==> src/rtl/cia_tod_ctrl_pkg.sv <==
`default_nettype none
// ============================================================================
//  Module   : cia_tod_ctrl_pkg
//  Purpose  : Shared types and constants for the CIA time-of-day sequencer.
//  Revision : 1.0  initial release
// ============================================================================
package cia_tod_ctrl_pkg;

  // CIA register address
  typedef logic [3:0] reg4_t;

  // Run state of the TOD clock
  typedef enum logic {TOD_STOPPED, TOD_RUNNING} tod_run_t;

  // Read-latch state: LIVE follows the clock, HELD freezes the read copy
  typedef enum logic {TOD_LIVE, TOD_HELD} tod_rd_t;

  // Pad-to-10Hz divide ratios
  localparam logic [2:0] TOD_DIV50 = 3'd5;
  localparam logic [2:0] TOD_DIV60 = 3'd6;

  // TOD register addresses that drive the state machines
  localparam reg4_t REG_TOD_10THS = 4'h8;
  localparam reg4_t REG_TOD_HR    = 4'hB;

endpackage
`default_nettype wire

==> src/rtl/cia_tod_ctrl_if.sv <==
`default_nettype none
// ============================================================================
//  Module   : cia_tod_ctrl_if
//  Purpose  : Bus, pad and enable signals between the CIA bus interface and
//             the TOD sequencer.
//  Revision : 1.0  initial release
// ============================================================================
interface cia_tod_ctrl_if;
  import cia_tod_ctrl_pkg::*;

  logic  phi2_up;
  logic  phi2_dn;
  logic  rd;
  logic  we;
  reg4_t addr;
  logic  w_alarm;
  logic  todin;
  logic  tod;
  logic  tick;
  logic  running;
  logic  latch_en;
  logic  sel_latch;
  logic  clk_we;
  logic  alarm_we;

  // Bus side: drives strobes, accesses and the pad
  modport master (
    output phi2_up, phi2_dn, rd, we, addr, w_alarm, todin, tod,
    input  tick, running, latch_en, sel_latch, clk_we, alarm_we
  );

  // Sequencer side
  modport slave (
    input  phi2_up, phi2_dn, rd, we, addr, w_alarm, todin, tod,
    output tick, running, latch_en, sel_latch, clk_we, alarm_we
  );

endinterface
`default_nettype wire

==> src/rtl/cia_tod_div.sv <==
`default_nettype none
// ============================================================================
//  Module   : cia_tod_div
//  Purpose  : Modulo-5/6 pad-edge divider producing the 10 Hz count strobe.
//  Revision : 1.0  initial release
// ============================================================================
module cia_tod_div
  import cia_tod_ctrl_pkg::*;
(
  input  logic clk,
  input  logic res,
  input  logic en,     // qualified pad rising edge
  input  logic run,    // clock running
  input  logic clr,    // hours write: clear and suppress
  input  logic div50,  // 1 = divide by 5, 0 = divide by 6
  output logic tick
);

  logic [2:0] cnt;
  logic [2:0] last;

  // '>=' rather than '==' so a count left at 5 by a 60->50 Hz switch wraps
  assign last = (div50 ? TOD_DIV50 : TOD_DIV60) - 3'd1;

  // Count pad edges while running; clear dominates and kills a due tick
  always_ff @(posedge clk) begin
    if (res) begin
      cnt  <= '0;
      tick <= 1'b0;
    end else begin
      tick <= 1'b0;
      if (clr || !run) begin
        cnt <= '0;
      end else if (en) begin
        if (cnt >= last) begin
          cnt  <= '0;
          tick <= 1'b1;
        end else begin
          cnt <= cnt + 3'd1;
        end
      end
    end
  end

endmodule
`default_nettype wire

==> src/rtl/cia_tod_ctrl.sv <==
`default_nettype none
// ============================================================================
//  Module   : cia_tod_ctrl
//  Purpose  : TOD sequencer: pad conditioning, 10 Hz divider, run and
//             read-latch state machines, TOD write decode.
//  Revision : 1.0  initial release
// ============================================================================
module cia_tod_ctrl
  import cia_tod_ctrl_pkg::*;
#(
  parameter int SYNC_STAGES = 2,
  parameter int PRESCALE    = 4
)(
  input  logic           clk,
  input  logic           res,
  cia_tod_ctrl_if.slave  bus
);

  localparam int PW = (PRESCALE > 1) ? $clog2(PRESCALE) : 1;
  typedef logic [PW-1:0] pcnt_t;

  logic [SYNC_STAGES-1:0] sync;
  pcnt_t                  pcnt;
  logic                   tod_s;
  logic                   tod_lvl;
  logic                   smp;
  logic                   tod_edge;
  logic                   addr_hit;
  logic                   clk_sel;
  logic                   wr_start;
  logic                   wr_stop;
  logic                   rd_hold;
  logic                   rd_live;
  tod_run_t               run_st;
  tod_rd_t                rd_st;
  logic                   run_q;
  logic                   sel_q;
  logic                   lat_q;

  assign tod_lvl  = sync[SYNC_STAGES-1];
  assign smp      = bus.phi2_dn && ((PRESCALE == 1) || (pcnt == '0));
  assign tod_edge = smp && !tod_s && tod_lvl;

  // Write decode is combinational and not qualified by phi2
  assign addr_hit     = (bus.addr[3:2] == 2'b10);
  assign bus.clk_we   = bus.we && addr_hit && !bus.w_alarm;
  assign bus.alarm_we = bus.we && addr_hit &&  bus.w_alarm;

  // State machines only act on clock-register accesses at phi2_dn
  assign clk_sel  = bus.phi2_dn && !bus.w_alarm;
  assign wr_start = clk_sel && bus.we && (bus.addr == REG_TOD_10THS);
  assign wr_stop  = clk_sel && bus.we && (bus.addr == REG_TOD_HR);
  assign rd_live  = clk_sel && bus.rd && (bus.addr == REG_TOD_10THS);
  assign rd_hold  = clk_sel && bus.rd && (bus.addr == REG_TOD_HR);

  assign bus.running   = run_q;
  assign bus.sel_latch = sel_q;
  assign bus.latch_en  = lat_q;

  // Pad synchroniser into the clk domain
  always_ff @(posedge clk) begin
    if (res) sync <= '0;
    else     sync <= {sync[SYNC_STAGES-2:0], bus.tod};
  end

  // PHI2 prescaler and once-per-PRESCALE pad sample
  always_ff @(posedge clk) begin
    if (res) begin
      pcnt  <= '0;
      tod_s <= 1'b0;
    end else begin
      if (bus.phi2_up) pcnt <= pcnt + pcnt_t'(1);
      if (smp)         tod_s <= tod_lvl;
    end
  end

  // Run FSM: 10ths write starts, hours write stops
  always_ff @(posedge clk) begin
    if (res) begin
      run_st <= TOD_STOPPED;
      run_q  <= 1'b0;
    end else begin
      case (run_st)
        TOD_STOPPED: if (wr_start) begin
          run_st <= TOD_RUNNING;
          run_q  <= 1'b1;
        end
        TOD_RUNNING: if (wr_stop) begin
          run_st <= TOD_STOPPED;
          run_q  <= 1'b0;
        end
        default: begin
          run_st <= TOD_STOPPED;
          run_q  <= 1'b0;
        end
      endcase
    end
  end

  // Read FSM: hours read freezes the latch, 10ths read releases it
  always_ff @(posedge clk) begin
    if (res) begin
      rd_st <= TOD_LIVE;
      sel_q <= 1'b0;
      lat_q <= 1'b1;
    end else begin
      case (rd_st)
        TOD_LIVE: if (rd_hold) begin
          rd_st <= TOD_HELD;
          sel_q <= 1'b1;
          lat_q <= 1'b0;
        end
        TOD_HELD: if (rd_live) begin
          rd_st <= TOD_LIVE;
          sel_q <= 1'b0;
          lat_q <= 1'b1;
        end
        default: begin
          rd_st <= TOD_LIVE;
          sel_q <= 1'b0;
          lat_q <= 1'b1;
        end
      endcase
    end
  end

  cia_tod_div u_div (
    .clk   (clk),
    .res   (res),
    .en    (tod_edge),
    .run   (run_q),
    .clr   (wr_stop),
    .div50 (bus.todin),
    .tick  (bus.tick)
  );

endmodule
`default_nettype wire

==> src/flat_wrapper.sv <==
// flat-port wrapper written by rule: the top's interface ports become plain ports
module cia_tod_ctrl_flat import cia_tod_ctrl_pkg::*;
#(
  parameter int SYNC_STAGES = 2,
  parameter int PRESCALE    = 4
)
  (clk, res, bus_phi2_up, bus_phi2_dn, bus_rd, bus_we, bus_addr, bus_w_alarm, bus_todin, bus_tod, bus_tick, bus_running, bus_latch_en, bus_sel_latch, bus_clk_we, bus_alarm_we);
  cia_tod_ctrl_if bus_i ();
  input  logic clk;
  input  logic res;
  input wire logic [$bits(bus_i.phi2_up)-1:0] bus_phi2_up;
  input wire logic [$bits(bus_i.phi2_dn)-1:0] bus_phi2_dn;
  input wire logic [$bits(bus_i.rd)-1:0] bus_rd;
  input wire logic [$bits(bus_i.we)-1:0] bus_we;
  input wire logic [$bits(bus_i.addr)-1:0] bus_addr;
  input wire logic [$bits(bus_i.w_alarm)-1:0] bus_w_alarm;
  input wire logic [$bits(bus_i.todin)-1:0] bus_todin;
  input wire logic [$bits(bus_i.tod)-1:0] bus_tod;
  output wire logic [$bits(bus_i.tick)-1:0] bus_tick;
  output wire logic [$bits(bus_i.running)-1:0] bus_running;
  output wire logic [$bits(bus_i.latch_en)-1:0] bus_latch_en;
  output wire logic [$bits(bus_i.sel_latch)-1:0] bus_sel_latch;
  output wire logic [$bits(bus_i.clk_we)-1:0] bus_clk_we;
  output wire logic [$bits(bus_i.alarm_we)-1:0] bus_alarm_we;
  assign bus_i.phi2_up = bus_phi2_up;
  assign bus_i.phi2_dn = bus_phi2_dn;
  assign bus_i.rd = bus_rd;
  assign bus_i.we = bus_we;
  assign bus_i.addr = bus_addr;
  assign bus_i.w_alarm = bus_w_alarm;
  assign bus_i.todin = bus_todin;
  assign bus_i.tod = bus_tod;
  assign bus_tick = bus_i.tick;
  assign bus_running = bus_i.running;
  assign bus_latch_en = bus_i.latch_en;
  assign bus_sel_latch = bus_i.sel_latch;
  assign bus_clk_we = bus_i.clk_we;
  assign bus_alarm_we = bus_i.alarm_we;
  cia_tod_ctrl #(.SYNC_STAGES(SYNC_STAGES), .PRESCALE(PRESCALE)) u_core (.clk(clk), .res(res), .bus(bus_i));
endmodule
==> config.mk <==
export PLATFORM = ihp-sg13g2
export DESIGN_NAME = cia_tod_ctrl_flat
export DESIGN_NICKNAME = d
export VERILOG_FILES = /design/src/rtl/cia_tod_ctrl_pkg.sv /design/src/rtl/cia_tod_ctrl_if.sv /design/src/rtl/cia_tod_div.sv /design/src/rtl/cia_tod_ctrl.sv /design/src/flat_wrapper.sv
export SDC_FILE = /design/constraint.sdc
export NUM_CORES = 1
export LEC_CHECK = 0
export BUFFER_PORTS_ARGS = -buffer_cell sg13g2_buf_2
export CORE_AREA = 18 18 81 84
export CTS_BUF_LIST = sg13g2_buf_16
export DETAILED_ROUTE_END_ITERATION = 10
export DIE_AREA = 0 0 99 102
export GPL_ROUTABILITY_DRIVEN = 0
export PLACE_DENSITY_LB_ADDON = 0.05
export SYNTH_ARGS = -nofsm -noshare
export SYNTH_HDL_FRONTEND = slang
export SYNTH_SLANG_ARGS = --single-unit
==> constraint.sdc <==
create_clock -name clk -period 2.28 [get_ports clk]
set_input_delay 0.228 -clock clk [delete_from_list [all_inputs] [get_ports clk]]
set_output_delay 0.228 -clock clk [all_outputs]
set_load 0.05 [all_outputs]
==> results.py <==
metrics = {
    "worst_setup_path": {
        "worst_path_most_repeated_cell": "buf_2",
        "critPathKind": "in -> out",
        "cp.buffers_inverters": 2,
        "end_kind": "primary output",
        "rrSetupSlack_ns": 1.46,
        "slowest_delay_ns": 0.14,
        "startpoint_type": "input port",
        "critPathTopFamily": "simple AND/OR/NAND/NOR gates",
        "crit_chain": "buf_2 > nor2b_2 > and3_1 > buf_2",
        "crit_fanout": 3,
        "slowest_stage": "buf_2",
        "required_ns": 2.05,
        "worstPathArrival_ns": 0.68,
    },
    "clocking": {
        "cts_resized": 0,
        "ctsHoldBuffers": 0,
        "root_buffer": "buf_16",
        "cts_setup_buffers": 0,
        "clk_latency_ns": 0.12,
        "clk_pin_slew_ns": 0.02,
        "cts.sinks": 14,
        "tritoncts": "done",
        "cts_buffer_depth": 2,
        "htreeDepth": 1,
        "cts_buffers": 3,
    },
    "sta": {
        "relSlewSlack": 0.921,
        "finalCriticalPeriod_ns": 0.910,
        "finalCritPeriodShare": 0.399,
        "max_freq_mhz": 1100,
        "hold_viol_final": 0,
        "finalSetupViolCount": 0,
        "drv_fanout": 0,
        "worst_slew_pin_slew_ns": 0.197,
        "rsz0062_at_grt": "false",
        "clock_skew_ns": 0.00106,
        "maxSlewViolCount": 0,
        "setup_tns_ns": 0,
        "finalWorstSetupSlack_ns": 1.37,
    },
    "global_route": {
        "grt_first_pass_wirelength_um": 3740,
        "grt-ovfl-total": 0,
        "track_usage": 0.0337,
        "grt_start_max_net_pins": 9,
        "grt_pass1_vias": 658,
        "antenna_found_initial": 0,
    },
    "placement": {
        "dp_hpwl_um": 1870,
        "io_buffers": 18,
        "placed_cells": 116,
        "dpl_worst_slack_ns": 1.32,
    },
    "run_status": {
        "status": "completed",
    },
    "finish": {
        "mostFrequentLayoutCell": "buf_2",
        "diodes": 0,
        "seq_area_um2": 686,
        "fillerInstances": 255,
        "final_cell_mix": "buf_2 (18), dfrbpq_1 (14), tiehi (14), nand2_1 (10)",
        "fin_util": 0.437,
        "drive_gt1_frac": 0.227,
        "multi_input_area_um2": 631,
        "final_nets": 134,
        "fin_cells": 119,
        "syn_to_final_growth_pct": 29.0,
    },
    "yosys": {
        "ys_ff_latch": 14,
        "syn_inst": 85,
        "synth_warnings": 1,
        "syn_avg_cell_area_um2": 16.0,
        "synthesis.area_um2": 1360,
        "ys_types": 27,
        "synthFlopType": "dfrbpq_1",
        "ys_seq_area_frac": 0.505,
    },
    "route": {
        "drt_wl_total_um": 2260,
        "wl_metal4_um": 53,
        "remaining_drc_errors": 0,
        "vias": 632,
        "wl_per_cell_um": 19.0,
        "dr.first_iter.drc_count": 36,
        "metal3_length_um": 976,
        "ant_nets": 0,
        "via_per_inst": 5.31,
        "highest_layer": "Metal4",
        "wl_metal2_um": 1230,
        "drtPass1Iterations": 4,
    },
    "hold_path": {
        "hold_path_class": "in -> reg",
    },
    "floorplan": {
        "coreArea_um2": 4010,
        "die_y_um": 102,
        "die_x_um": 99,
        "rows": 17,
        "pin_count": 19,
        "die_area_um2": 10100,
        "start_util": 0.339,
        "taps": 0,
    },
    "run": {
        "cap_violations": 0,
    },
    "power_and_ir_drop": {
        "vdd_drop_max_uv": 1620,
        "leakage_nw": 148,
        "p_per_area_nw_per_um2": 371,
    },
}
==> worst register-to-register path: cells and delay by family (launching register included) <==
family	cells	stage delay, ns
and+or+nand+nor	2	0.33
AOI/OAI and AO/OA	2	0.19
DFF	1	0.18
==> logic make-up (layout without fill, tap and decap cells) <==
kind of cell	count (synthesis)	in the layout	share of synthesized area
DFF	14	14	0.505
xor gates and xnor gates	2	2	0.0214
buffers and inverters	6	27	0.0254
AOI/OAI and AO/OA	18	18	0.125
and+or+nand+nor	44	44	0.318
other	1	14	0.00534
==> Yosys cell counts (2+ instances only) <==
cell / n / share of area
dfrbpq_1: 14 / 0.50
nand2_1: 10 / 0.053
a21oi_1: 8 / 0.053
o21ai_1: 8 / 0.053
nor2_1: 6 / 0.032
inv_1: 5 / 0.020
nand2b_1: 4 / 0.027
nor2b_1: 4 / 0.027
nand4_1: 3 / 0.024
nand2b_2: 2 / 0.021
nor2b_2: 2 / 0.019
nor3_1: 2 / 0.013
nor4_1: 2 / 0.016
or3_1: 2 / 0.019
==> sequential cells by signal (all words and copies together), names as in the netlist <==
register	flops
u_core.u_div.cnt	3
u_core.pcnt	2
u_core.run_st	1
u_core.bus.running	1
u_core.tod_s	1
u_core.bus.sel_latch	1
u_core.u_div.tick	1
u_core.bus.latch_en	1
u_core.rd_st	1
u_core.sync	2
==> layer usage <==
metal / vias to the layer above / global-route usage
Metal3: 13 / 0.0528
Metal1: 359 / -
Metal4: 0 / 0
Metal5: - / 0
Metal2: 260 / 0.0851
==> power breakdown <==
group	total, mW	switching [mW]	internal (mW)
logic	0.0447	0.0229	0.0217
clock network	0.256	0.0646	0.191
registers	0.350	0.00621	0.343
==> worst paths after layout <==
check             cells past startpoint            from             endpoint
setup / recovery                      4          bus_we         bus_alarm_we
hold / removal                        2             res   u_core.bus.running
setup reg to reg                      4  u_core.pcnt[1]  u_core.u_div.cnt[2]
hold reg to reg                       1  u_core.sync[0]       u_core.sync[1]
==> cell type report <==
type,count,share of cell area
clock buffers,3,0.0776
flip-flops and latches,14,0.391
repair buffers,19,0.0973
inverters,5,0.0155
tie cells,14,0.0580
multi-input cells,64,0.360
==> per-stage QoR <==
| stage | instance area [um^2] | hold WS [ns] | power [mW] |
|---|---|---|---|
| 6_report | 1750 | 0.248 | 0.651 |
| 5_1_grt | 1750 | 0.255 | 0.673 |
| 4_1_cts | 1750 | 0.244 | 0.656 |
| 3_5_place_dp | 1620 | 0.251 | 0.396 |
| 3_3_place_gp | 1620 | 0.252 | 0.396 |
| 2_1_floorplan | 1450 | 0.246 | 0.380 |
No activity file was read; power rests on OpenSTA's default activity.
